### config.mk
export PLATFORM = ihp-sg13g2
export DESIGN_NAME = fir_sample_loader
export DESIGN_NICKNAME = d
export VERILOG_FILES = /design/src/rtl/fir_sample_loader.sv
export SDC_FILE = /design/constraint.sdc
export NUM_CORES = 1
export LEC_CHECK = 0
export ABC_AREA = 1
export BUFFER_PORTS_ARGS = -buffer_cell sg13g2_buf_4
export CAP_MARGIN = 20
export CORE_UTILIZATION = 30
export CTS_CLUSTER_DIAMETER = 50
export DETAILED_ROUTE_END_ITERATION = 7
export GPL_TIMING_DRIVEN = 0
export MAX_ROUTING_LAYER = Metal4
export PLACE_DENSITY_LB_ADDON = 0.25
export SLEW_MARGIN = 20
export SYNTH_ARGS = -nofsm -noshare
export SYNTH_HDL_FRONTEND = slang
export SYNTH_SLANG_ARGS = --single-unit
### constraint.sdc
create_clock -name clk -period 1.2 [get_ports clk]
set_input_delay 0.24 -clock clk [delete_from_list [all_inputs] [get_ports clk]]
set_output_delay 0.24 -clock clk [all_outputs]
set_load 0.005 [all_outputs]
### src/rtl/fir_sample_loader.sv
// rtl/fir_sample_loader.sv - FIFO-to-IMEM sample loader feeding the 64-tap FIR ALU.
// Optional power-on zero-fill of the delay line is enabled by defining FIR_LOADER_CLEAR_EN.
module fir_sample_loader #(
    parameter int ADDR_W = 6,
    parameter int DATA_W = 16
) (
    input  logic              clk,
    input  logic              rstn,
    input  logic              fifo_empty,
    input  logic [DATA_W-1:0] fifo_out,
    output logic              fifo_rd,
    output logic              imem_cen,
    output logic              imem_wen,
    output logic [ADDR_W-1:0] imem_a,
    output logic [DATA_W-1:0] imem_d,
    output logic              alu_start,
    output logic [ADDR_W-1:0] alu_base,
    input  logic              alu_done,
    output logic              primed,
    output logic              init_done
);
    localparam logic [2:0] CLEAR = 3'd0;
    localparam logic [2:0] IDLE  = 3'd1;
    localparam logic [2:0] POP   = 3'd2;
    localparam logic [2:0] CAPT  = 3'd3;
    localparam logic [2:0] WRITE = 3'd4;
    localparam logic [2:0] START = 3'd5;
    localparam logic [2:0] WAIT  = 3'd6;

`ifdef FIR_LOADER_CLEAR_EN
    localparam logic [2:0] RESET_STATE = CLEAR;
`else
    localparam logic [2:0] RESET_STATE = IDLE;
`endif

    localparam logic [ADDR_W-1:0] ADDR_LAST = '1;

    logic [2:0]        state;
    logic [2:0]        state_nxt;
    logic [ADDR_W-1:0] wptr;
    logic [ADDR_W:0]   count;
    logic [DATA_W-1:0] sample;
    logic [ADDR_W-1:0] a_q;
    logic [DATA_W-1:0] d_q;

    always_comb begin
        state_nxt = state;
        case (state)
            CLEAR:   if (a_q == ADDR_LAST) state_nxt = IDLE;
            IDLE:    if (!fifo_empty) state_nxt = POP;
            POP:     state_nxt = CAPT;
            CAPT:    state_nxt = WRITE;
            WRITE:   state_nxt = START;
            START:   state_nxt = WAIT;
            WAIT:    if (alu_done) state_nxt = IDLE;
            default: state_nxt = RESET_STATE;
        endcase
    end

    // a_q doubles as the zero-fill address counter and the held IMEM address.
    always_ff @(posedge clk or negedge rstn) begin
        if (!rstn) begin
            state    <= RESET_STATE;
            wptr     <= '0;
            count    <= '0;
            sample   <= '0;
            a_q      <= '0;
            d_q      <= '0;
            alu_base <= '0;
        end else begin
            state <= state_nxt;
            case (state)
                CLEAR: begin
                    if (a_q != ADDR_LAST) a_q <= a_q + 1'b1;
                end
                CAPT: begin
                    sample <= fifo_out;
                end
                WRITE: begin
                    a_q      <= wptr;
                    d_q      <= sample;
                    alu_base <= wptr;
                    wptr     <= wptr + 1'b1;
                    if (count != '1) count <= count + 1'b1;
                end
                default: ;
            endcase
        end
    end

    assign fifo_rd   = (state == POP);
    assign alu_start = (state == START);
    // The reset state may be CLEAR; rstn keeps the IMEM deselected while reset is held.
    assign imem_cen  = !((state == CLEAR && rstn) || state == WRITE);
    assign imem_wen  = imem_cen;
    assign imem_a    = (state == WRITE) ? wptr : a_q;
    assign imem_d    = (state == WRITE) ? sample : d_q;
    assign primed    = count[ADDR_W];

`ifdef FIR_LOADER_CLEAR_EN
    assign init_done = (state != CLEAR);
`else
    assign init_done = 1'b1;
`endif

endmodule

# Yosys cells after proc, flatten, opt, wreduce, memory -nomap -nowiden
# Cells that the tools add are included.
# W data, S select, Z words.
[word_totals]
ff_bits = 60
latchBits = 0
mem_bits_rw = 0
romBits = 0
inputBits = 20
out_inout_bits = 34
wordCells = 39
n_memories = 0
[op_classes]
add_sub_neg = 3
mul = 0
div = 0
n_lt_le_gt_ge = 0
n_eq_ne = 13
shift = 0
n_mux = 8
bitwise = 0
n_reduce_logical = 8
[ops]
columns = ["cell", "n"]
rows = [
  ["$pmux W3 S7", 1],
  ["$mux W16", 1],
  ["$add A6 B1 Y6 const B", 2],
  ["$mux W6", 2],
  ["$pmux W6 S2", 1],
  ["$eq A3 B3 Y1 const B", 3],
  ["$mux W3", 3],
  ["$ne A2 B2 Y1 const B", 4],
  ["$add A7 B1 Y7 const B", 1],
  ["$ne A7 B7 Y1 const B", 1],
  ["$eq A3 B2 Y1 const B", 2],
  ["$eq A6 B6 Y1 const B", 1],
  ["$ne A6 B6 Y1 const B", 1],
  ["$reduce_and A2 Y1", 2],
  ["$eq A3 B1 Y1 const B", 1],
  ["$logic_not A3 Y1", 1],
  ["$reduce_and A3 Y1", 1],
  ["$reduce_bool A2 Y1", 1],
  ["$logic_and A1 B1 Y1", 1],
  ["$logic_not A1 Y1", 1],
  ["$logic_or A1 B1 Y1", 1],
]

# Depth between registers and ports, before layout
# Gate-level depths: netlist (run 1).
[depth]
depth_word = 4
depth_mapped = 9
ltp_nobuf = 9

# Worst setup path before layout (run 1)
# No wires, ideal clock.
[synth_timing]
kind = "flip-flop to output port"
startpoint = "register state[0]"
endpoint = "output imem_d[11]"
t_arrival_ps = 778
path_slack_ps = 182
path_stages_with_launch = 7
cell_sequence = "dfrbpq_1 inv_4 nor2_2 nand2_2 buf_8 buf_8 mux2_1"
[synth_between]
elab_chain_len = 2
[synth_lines]
columns = ["element", "line", "source"]
rows = [
  ["start: declaration", "38", "logic [2:0] state;"],
  ["start signal: assignment", "71", "state <= state_nxt;"],
  ["$eq A3 B3 Y1", "97", "assign imem_d = (state == WRITE) ? sample : d_q;"],
  ["$mux W16", "n/a", ""],
  ["end: declaration", "15", "output logic [DATA_W-1:0] imem_d,"],
]
# No other way between the ends.

# Final worst setup path (run 1)
[layout_timing]
startpoint = "register state[0]"
endpoint = "output imem_d[15]"
# The elaborated chain is that of the path after synthesis.

==> results of run 1 <==
routing by layer:
| metal | GRT usage [%] | vias up | wire length [um] |
|---|---|---|---|
| Metal1 | - | 1091 | - |
| Metal2 | 12.6 | 861 | 5310 |
| Metal3 | 7.88 | 4 | 3830 |
| Metal4 | 0 | 0 | 13 |
| Metal5 | - | - | 0 |
area by class of cell:
class                      instances  area [um^2]
buffer                             8          181
clock buffer                      17          392
clock inverter                     4         21.8
fill                             936         8910
inverter                          17          103
multi-input combinational        152         1700
sequential                        60         2940
tie                                1         7.26
timing repair buffer             112         1490
where the power goes:
group | switching (mW) | total (mW) | internal, mW
Combinational | 1.22 | 3.31 | 2.09
Clock | 0.557 | 1.57 | 1.01
Sequential | 0.302 | 4.25 | 3.95
what timing repair did:
item	in CTS	in global routing
hold endpoints to repair	0	0
hold buffers	0	0
pin swaps	5	4
setup buffers	39	12
gates resized for setup	39	14
endpoints found under the setup margin	59	33
Yosys cell counts:
| library cell | count | share of area (%) |
|---|---|---|
| dfrbpq_1 | 60 | 61 |
| nand2_1 | 38 | 5.7 |
| mux2_1 | 32 | 12 |
| nor2_1 | 20 | 3.0 |
| inv_1 | 15 | 1.7 |
| o21ai_1 | 14 | 2.6 |
| nand3_1 | 10 | 1.9 |
| nand2_2 | 8 | 1.8 |
| nand2b_1 | 6 | 1.1 |
| xnor2_1 | 5 | 1.5 |
| buf_8 | 4 | 2.0 |
| nor2_2 | 3 | 0.68 |
| xor2_1 | 3 | 0.90 |
| a21o_1 | 2 | 0.53 |
| a21oi_1 | 2 | 0.38 |
| buf_1 | 2 | 0.30 |
| nor2b_1 | 2 | 0.38 |
| nor3_1 | 2 | 0.38 |
| a21oi_2 | 1 | 0.30 |
| a22oi_1 | 1 | 0.22 |
| buf_2 | 1 | 0.19 |
| buf_4 | 1 | 0.30 |
| inv_2 | 1 | 0.15 |
| inv_4 | 1 | 0.23 |
| nand2b_2 | 1 | 0.30 |
| nand4_1 | 1 | 0.23 |
| nor3_2 | 1 | 0.34 |
| tiehi | 1 | 0.15 |
how the worst min path moves through the flow:
stage	cells past startpoint	to
after floorplan	1	wptr[5]
after global placement	2	count[4]
after detailed placement	1	wptr[5]
after CTS	2	sample[7]
after global routing	2	sample[7]
final	2	sample[2]
kinds of logic after synthesis:
| logic type | after synthesis | share of synthesized area (%) |
|---|---|---|
| flops | 60 | 60.8 |
| other cells | 1 | 0.150 |
| xor+xnor | 8 | 2.40 |
| mux | 32 | 12.0 |
| buf+inv | 25 | 4.80 |
| compound gates | 20 | 4.05 |
| simple gates | 92 | 15.8 |
state kept, by name, summed over array words and instances (netlist names):
name / count
a_q: 6
alu_base: 6
count: 7
d_q: 16
sample: 16
state: 3
wptr: 6
==> results.ini, run 1 <==
[outcome]
status=finished with violations
violations=fanout limit, setup timing

[setup_path]
critPathMostFrequentCell=buf_16
arrival_ns=1.24
crit_start=state[0]
path_class=reg -> out
worstSetupPathDepth=9
start_kind=flip-flop
ff2ff_setup_slack_ns=-0.13
crit_buf_inv=6
cp-endpoint=imem_d[15]
rr_worst_depth=16
crit_path_end_kind=output port
path_delay_family=buffers and inverters
crit_fanout=8
cpMaxStageDelayCell=dfrbpq_2
reg2reg_from=state[0]
cp.required_ns=0.96
critical_path.cell_chain=inv_4 -> nor2_2 -> nand2_2 -> buf_8 -> buf_16 -> buf_16 -> buf_16 -> mux2_1 -> buf_8
max_stage_delay_ns=0.20
reg2reg_to=a_q[5]

[clock_network]
cts_sinks=60
cts_tree=built
htreeDepth=4
clkSlewWorstSetupHoldPaths_ns=0.03
clockBufferDepth=2
root_buffer=buf_4
clock_latency_ns=0.32
numCtsBuffers=17

[route]
via_count=1956
drc=0
drt_wl_total_um=9160
ant_nets=0
drt_iter0_markers=53
viasPerCell=5.27
post_drt_wl_per_cell_um=24.7
dr.pass1.iters=4

[layout]
area_delta_synth_final_pct=41.4
layout_commonest_cell=dfrbpq_1
antenna_cells=0
layout_common_cells=57 x dfrbpq_1, 51 x buf_1, 48 x buf_4, 32 x mux2_1
nNetsFinal=389
final_util_pct=43.4
drive_gt1_share_pct=31.3
fin_area_um2=6840
stdcell_count=371

[timing]
worstMarginPinSlew_ns=0.239
period_share_pct=123
max_freq_mhz=675
slew_viol_final=0
layout_setup_ws_ns=-0.281
holdWs_ns=0.108
setup_violations=24
hold_viol=0
maxSlewHeadroom_pct=90.5
rsz0062_at_grt=true
setup_tns_ns=-5.05
drv_fanout=1
period_needed_ns=1.48
clock_skew_ns=0.00146

[pwr]
total_power_mw=9.13
ir_drop_uv=16100
total_leakage_power_nw=614
power.density_nw_per_um2=1330

[floorplanning]
floorplan.initialDensity_pct=30.7
die_area_um2=26200
io_pins=54
core_um2=15700
tapCellCount=0
fp.dieH_um=162
die_w_um=162
fp-row-count=33

[placement]
place_congestion=0.586
dp_cells=305
place_ws_ns=-0.545
dpl_cell_area_um2=5700
place_hpwl_um=6570
port_buffers=52

[global_route]
grt_pass1_wl_um=14500
gr-total-overflow=0
grt_pass1_vias=2199
grt_max_degree=17
track_usage_pct=6.93
antenna_found_initial=0

[min_path]
hold_start=fifo_out[2]
hp-class=in -> reg

[logic_synthesis]
yosysSeqAreaShare_pct=60.8
synth_area_um2=4840
synth_cell_types=28
synth_cells=238
syn_nets=258
ys_warn_count=1
ys_seq_elements=60
synth_area_per_cell_um2=20.3

[flow_run]
cap_violations=0

Power figures use the tool's default switching activity.
==> inputs of run 2 (changes only) <==
--- a/config.mk
+++ b/config.mk
@@ -11,7 +11,6 @@
 export CORE_UTILIZATION = 30
 export CTS_CLUSTER_DIAMETER = 50
 export DETAILED_ROUTE_END_ITERATION = 7
-export GPL_TIMING_DRIVEN = 0
 export MAX_ROUTING_LAYER = Metal4
 export PLACE_DENSITY_LB_ADDON = 0.25
 export SLEW_MARGIN = 20
==> results.ini, run 2 (same netlist as run 1, synthesis figures left out) <==
[setup_path]
path_class=reg -> out  ; unchanged
max_stage_delay_ns=0.19  ; was 0.20 ns
arrival_ns=1.12  ; was 1.24 ns
crit_path_end_kind=output port  ; unchanged
critPathMostFrequentCell=buf_8  ; was buf_16
cp.required_ns=0.96  ; about the same
start_kind=flip-flop  ; unchanged
crit_buf_inv=6  ; unchanged
critical_path.cell_chain=inv_4 -> nor2_2 -> nand2_2 -> buf_8 -> buf_16 -> buf_8 -> a21oi_2 -> inv_1 -> buf_4  ; was inv_4 -> nor2_2 -> nand2_2 -> buf_8 -> buf_16 -> buf_16 -> buf_16 -> mux2_1 -> buf_8
crit_fanout=6  ; was 8
path_delay_family=buffers and inverters  ; unchanged
cpMaxStageDelayCell=dfrbpq_2  ; unchanged

[global_route]
antenna_found_initial=0  ; unchanged
grt_pass1_wl_um=14300  ; was 14500 um
gr-total-overflow=0  ; unchanged
track_usage_pct=6.81  ; was 6.93%
grt_max_degree=17  ; unchanged
grt_pass1_vias=2185  ; was 2199

[route]
drc=0  ; unchanged
wl_metal2_um=4940  ; was 5310 um
post_drt_wl_per_cell_um=23.0  ; was 24.7 um
dr_wl_metal4_um=23  ; was 13 um
viasPerCell=5.24  ; was 5.27
via_count=2002  ; was 1956
ant_nets=0  ; unchanged
drt_wl_total_um=8800  ; was 9160 um
dr.pass1.iters=4  ; unchanged
drt_iter0_markers=38  ; was 53
wl_metal3_um=3840  ; was 3830 um
dr.max_layer_used=Metal4  ; unchanged

[pwr]
internal_power_mw=7.04  ; was 7.05 mW
p_clk_share_pct=17.3  ; was 17.2%
p_sw_mw=2.11  ; was 2.08 mW
ir_drop_uv=28600  ; was 16100 uV
p_sw_share_pct=23.0  ; was 22.8%
seqPwrFrac_pct=46.3  ; was 46.6%
total_leakage_power_nw=614  ; about the same
total_power_mw=9.15  ; was 9.13 mW
power.density_nw_per_um2=1340  ; was 1330 nW/um^2
combPwrFrac_pct=36.3  ; was 36.2%

[timing]
hold_viol=0  ; unchanged
period_needed_ns=1.36  ; was 1.48 ns
clock_skew_ns=0.00318  ; was 0.00146 ns
setup_violations=24  ; unchanged
rsz0062_at_grt=true  ; unchanged
drv_fanout=1  ; unchanged
setup_tns_ns=-3.15  ; was -5.05 ns
holdWs_ns=0.106  ; was 0.108 ns
maxSlewHeadroom_pct=90.3  ; was 90.5%
period_share_pct=113  ; was 123%
layout_setup_ws_ns=-0.158  ; was -0.281 ns
worstMarginPinSlew_ns=0.243  ; was 0.239 ns
max_freq_mhz=737  ; was 675 MHz
slew_viol_final=0  ; unchanged

[min_path]
hp-class=in -> reg  ; unchanged

[placement]
place_congestion=0.592  ; was 0.586
port_buffers=52  ; unchanged
place_hpwl_um=6510  ; was 6570 um
dpl_cell_area_um2=5730  ; was 5700 um^2

[layout]
top_regs=d_q x16, sample x16, count x7  ; unchanged
nFillCells=934  ; was 936
antenna_cells=0  ; unchanged
fin_area_um2=6850  ; was 6840 um^2
area_delta_synth_final_pct=41.7  ; was 41.4%
nNetsFinal=400  ; was 389
layout_common_cells=58 x dfrbpq_1, 55 x buf_1, 46 x buf_4, 33 x buf_8, 32 x nand2_1  ; was 57 x dfrbpq_1, 51 x buf_1, 48 x buf_4, 32 x mux2_1
final_util_pct=43.5  ; was 43.4%
drive_gt1_share_pct=32.2  ; was 31.3%
layout_commonest_cell=dfrbpq_1  ; unchanged

[floorplanning]
core_um2=15700  ; unchanged
floorplan.initialDensity_pct=30.7  ; unchanged
io_pins=54  ; unchanged
fp-row-count=33  ; unchanged
die_w_um=162  ; unchanged
tapCellCount=0  ; unchanged
die_area_um2=26200  ; unchanged
fp.dieH_um=162  ; unchanged

[clock_network]
clock_latency_ns=0.32  ; about the same
cts_hold_buffers=0  ; unchanged
htreeDepth=4  ; unchanged
clkSlewWorstSetupHoldPaths_ns=0.03  ; about the same
clockBufferDepth=2  ; unchanged
root_buffer=buf_4  ; unchanged
cts_tree=built  ; unchanged
numCtsBuffers=17  ; unchanged
cts_sinks=60  ; unchanged

[outcome]
status=finished with violations  ; unchanged
violations=fanout limit, setup timing  ; unchanged

[flow_run]
cap_violations=0  ; unchanged

## run 2: path summary, 6_finish.rpt
path,from,to,slack [ns],cells past startpoint
max,state[0],imem_a[5],-0.16,9
min,fifo_out[7],sample[7],0.11,2
max reg2reg,state[0],a_q[0],-0.12,15
min reg2reg,wptr[4],wptr[4],0.29,1
max in group asynchronous,rstn,alu_base[4],0.67,3
min in group asynchronous,rstn,d_q[9],0.13,1
## run 2: worst reg2reg max path: stages, from the launching register on
cell	delay (ns)
dfrbpq_2	0.19
inv_4	0.03
nor2_2	0.07
nand2_2	0.06
buf_8	0.10
buf_16	0.08
nor2_2	0.06
nor2_2	0.06
buf_2	0.08
buf_2	0.07
buf_1	0.06
buf_1	0.06
buf_1	0.06
buf_1	0.06
buf_1	0.07
a22oi_1	0.06
## run 2: area by class of cell
cell class | count | area (um^2) | area share (%)
Timing Repair Buffer | 131 | 1690 | 24.7
Sequential cell | 60 | 2940 | 43.0
Inverter | 17 | 102 | 1.48
Tie cell | 1 | 7.26 | 0.106
Clock buffer | 17 | 392 | 5.72
Multi-Input combinational cell | 152 | 1690 | 24.7
Clock inverter | 4 | 21.8 | 0.318
## run 2: what timing repair did
item,CTS,global route
pin swaps,7,7
hold endpoints to repair,0,0
gates resized for setup,28,23
setup buffers,48,18
endpoints found under the setup margin,23,29
## run 2: power by group through the flow
stage	clock network (mW)	logic (mW)	registers, mW
after global placement	0	2.45	4.26
after global routing	1.73	3.64	4.32
final	1.59	3.32	4.24
after CTS	1.62	3.07	4.25
after floorplan	0	1.40	4.20
after detailed placement	0	2.47	4.26
## run 2: per-layer routing
layer	vias up	GRT usage, %
Metal1	1114	-
Metal2	884	12.6
Metal5	-	-
Metal3	4	7.56
Metal4	0	0
## run 2: per-stage QoR
| step | setup slack, ns | instances |
|---|---|---|
| 2_1_floorplan | 0.182 | 238 |
| 3_3_place_gp | 0.0779 | 312 |
| 3_5_place_dp | 0.0696 | 312 |
| 4_1_cts | -0.152 | 381 |
| 5_1_grt | -0.248 | 382 |
| 6_report | -0.158 | 382 |
==> inputs of run 3 (changes only) <==
--- a/config.mk
+++ b/config.mk
@@ -8,11 +8,15 @@
 export ABC_AREA = 1
 export BUFFER_PORTS_ARGS = -buffer_cell sg13g2_buf_4
 export CAP_MARGIN = 20
+export CELL_PAD_IN_SITES_DETAIL_PLACEMENT = 1
+export CELL_PAD_IN_SITES_GLOBAL_PLACEMENT = 2
 export CORE_UTILIZATION = 30
 export CTS_CLUSTER_DIAMETER = 50
 export DETAILED_ROUTE_END_ITERATION = 7
+export GPL_ROUTABILITY_DRIVEN = 0
 export MAX_ROUTING_LAYER = Metal4
 export PLACE_DENSITY_LB_ADDON = 0.25
+export RECOVER_POWER = 25
 export SLEW_MARGIN = 20
 export SYNTH_ARGS = -nofsm -noshare
 export SYNTH_HDL_FRONTEND = slang
==> results.ini, run 3 (same netlist as run 1, synthesis figures left out) <==
[route]
drt_iter0_markers=47  ; was 38
viasPerCell=5.41  ; was 5.24
drc=0  ; unchanged
wl_metal2_um=5200  ; was 4940 um
wl_metal3_um=4080  ; was 3840 um
dr_wl_metal4_um=42  ; was 23 um
post_drt_wl_per_cell_um=26.0  ; was 23.0 um
via_count=1935  ; was 2002
drt_wl_total_um=9320  ; was 8800 um
dr.pass1.iters=4  ; unchanged
ant_nets=0  ; unchanged

[global_route]
gr-total-overflow=0  ; unchanged
antenna_found_initial=0  ; unchanged
grt_pass1_vias=2260  ; was 2185
track_usage_pct=7.00  ; was 6.81%
grt_max_degree=17  ; unchanged
grt_pass1_wl_um=14600  ; was 14300 um

[timing]
rsz0062_at_grt=true  ; unchanged
hold_viol=0  ; unchanged
holdWs_ns=0.107  ; was 0.106 ns
layout_setup_ws_ns=-0.186  ; was -0.158 ns
setup_violations=24  ; unchanged
period_needed_ns=1.39  ; was 1.36 ns
period_share_pct=116  ; was 113%
worstMarginPinSlew_ns=0.242  ; was 0.243 ns
max_freq_mhz=721  ; was 737 MHz
slew_viol_final=0  ; unchanged
setup_tns_ns=-3.33  ; was -3.15 ns
clock_skew_ns=0.00235  ; was 0.00318 ns
maxSlewHeadroom_pct=90.3  ; about the same
drv_fanout=1  ; unchanged

[clock_network]
cts_hold_buffers=0  ; unchanged
htreeDepth=4  ; unchanged
clockBufferDepth=2  ; unchanged
clock_latency_ns=0.32  ; about the same
numCtsBuffers=17  ; unchanged
cts_sinks=60  ; unchanged
root_buffer=buf_4  ; unchanged
clkSlewWorstSetupHoldPaths_ns=0.03  ; about the same
cts_tree=built  ; unchanged

[setup_path]
reg2reg_from=state[0]  ; unchanged
cp.required_ns=0.96  ; about the same
path_class=reg -> out  ; unchanged
crit_buf_inv=4  ; was 6
rr_worst_depth=5  ; was 15
ff2ff_setup_slack_ns=0.08  ; was -0.12 ns
arrival_ns=1.15  ; was 1.12 ns
max_stage_delay_ns=0.20  ; was 0.19 ns
crit_fanout=7  ; was 6
reg2reg_to=sample[4]  ; was a_q[0]
critical_path.cell_chain=inv_4 -> nor2_2 -> nand2_2 -> buf_4 -> buf_8 -> mux2_1 -> buf_4  ; was inv_4 -> nor2_2 -> nand2_2 -> buf_8 -> buf_16 -> buf_8 -> a21oi_2 -> inv_1 -> buf_4
path_delay_family=buffers and inverters  ; unchanged
start_kind=flip-flop  ; unchanged
crit_path_end_kind=output port  ; unchanged
critPathMostFrequentCell=buf_4  ; was buf_8
cpMaxStageDelayCell=dfrbpq_2  ; unchanged

[min_path]
hold_end=sample[14]  ; was sample[7]
hold_start=fifo_out[14]  ; was fifo_out[7]
hp-class=in -> reg  ; unchanged
hold_depth=2  ; unchanged

[layout]
stdcell_count=358  ; was 382
layout_commonest_cell=dfrbpq_1  ; unchanged
top_regs=d_q x16, sample x16, count x7  ; unchanged
nNetsFinal=376  ; was 400
seqCellArea_um2=2940  ; about the same
antenna_cells=0  ; unchanged
drive_gt1_share_pct=31.3  ; was 32.2%
area_delta_synth_final_pct=33.2  ; was 41.7%
final_util_pct=40.9  ; was 43.5%
multi_input_area_um2=1700  ; was 1690 um^2
nFillCells=1062  ; was 934
fin_area_um2=6440  ; was 6850 um^2
layout_common_cells=57 x dfrbpq_1, 55 x buf_4, 41 x buf_1, 32 x mux2_1, 32 x nand2_1  ; was 58 x dfrbpq_1, 55 x buf_1, 46 x buf_4, 33 x buf_8, 32 x nand2_1

[pwr]
power.density_nw_per_um2=1340  ; about the same
seqPwrFrac_pct=49.3  ; was 46.3%
combPwrFrac_pct=32.4  ; was 36.3%
p_clk_share_pct=18.3  ; was 17.3%
ir_drop_uv=23200  ; was 28600 uV
p_sw_mw=2.01  ; was 2.11 mW
internal_power_mw=6.62  ; was 7.04 mW
total_power_mw=8.63  ; was 9.15 mW
total_leakage_power_nw=600  ; was 614 nW
p_sw_share_pct=23.3  ; was 23.0%

[placement]
port_buffers=52  ; unchanged
place_hpwl_um=6880  ; was 6510 um
place_ws_ns=0.0521  ; was 0.0696 ns
dpl_cell_area_um2=5680  ; was 5730 um^2
dp_cells=310  ; was 312

[floorplanning]
die_w_um=162  ; unchanged
tapCellCount=0  ; unchanged
io_pins=54  ; unchanged
floorplan.initialDensity_pct=30.7  ; unchanged
fp.dieH_um=162  ; unchanged
core_um2=15700  ; unchanged
die_area_um2=26200  ; unchanged
fp-row-count=33  ; unchanged

[flow_run]
cap_violations=0  ; unchanged

[outcome]
violations=fanout limit, setup timing  ; unchanged
status=finished with violations  ; unchanged

## run 3: changes by cell type in the layout (fill, tap and decap cells not counted), moves of 3 or more
cell	change
buf_1	-14
buf_4	+9
buf_8	-11
buf_16	-3
buf_2	-5
## run 3: power by group through the flow
stage          clock [mW]  sequential, mW  combinational (mW)
2_1_floorplan           0            4.20                1.40
3_3_place_gp            0            4.28                2.42
3_5_place_dp            0            4.28                2.44
4_1_cts              1.62            4.27                2.75
5_1_grt              1.71            4.34                3.10
6_report             1.58            4.25                2.80
## run 3: per-layer routing
metal   vias to the layer above  track usage, %  part of all wire [%]
Metal1                     1070               -                     -
Metal3                        6            8.25                    44
Metal2                      859            12.4                    56
Metal4                        0               0                  0.45
Metal5                        -               -                     0
## run 3: final cells by class
class / count / area share, %
clock inverter: 4 / 0.338
tie: 1 / 0.113
clock buffer: 17 / 6.09
inverter: 17 / 1.55
multi-input combinational: 152 / 26.3
sequential: 60 / 45.7
timing repair buffer: 107 / 19.8
## run 3: worst max-delay path by stage
| stage | from | end | slack, ns | cells past startpoint |
|---|---|---|---|---|
| 2_1_floorplan | state[0] | imem_d[11] | 0.18 | 6 |
| 3_3_place_gp | state[2] | imem_a[4] | 0.07 | 6 |
| 3_5_place_dp | state[0] | imem_d[15] | 0.05 | 6 |
| 4_1_cts | state[0] | imem_d[10] | -0.16 | 7 |
| 5_1_grt | state[0] | imem_d[4] | -0.27 | 7 |
| 6_report | state[0] | imem_d[4] | -0.19 | 7 |
## run 3: what timing repair did
item	CTS	global route
setup endpoints to repair	23	26
setup buffers	21	8
pin swaps	3	5
gates resized for setup	24	7
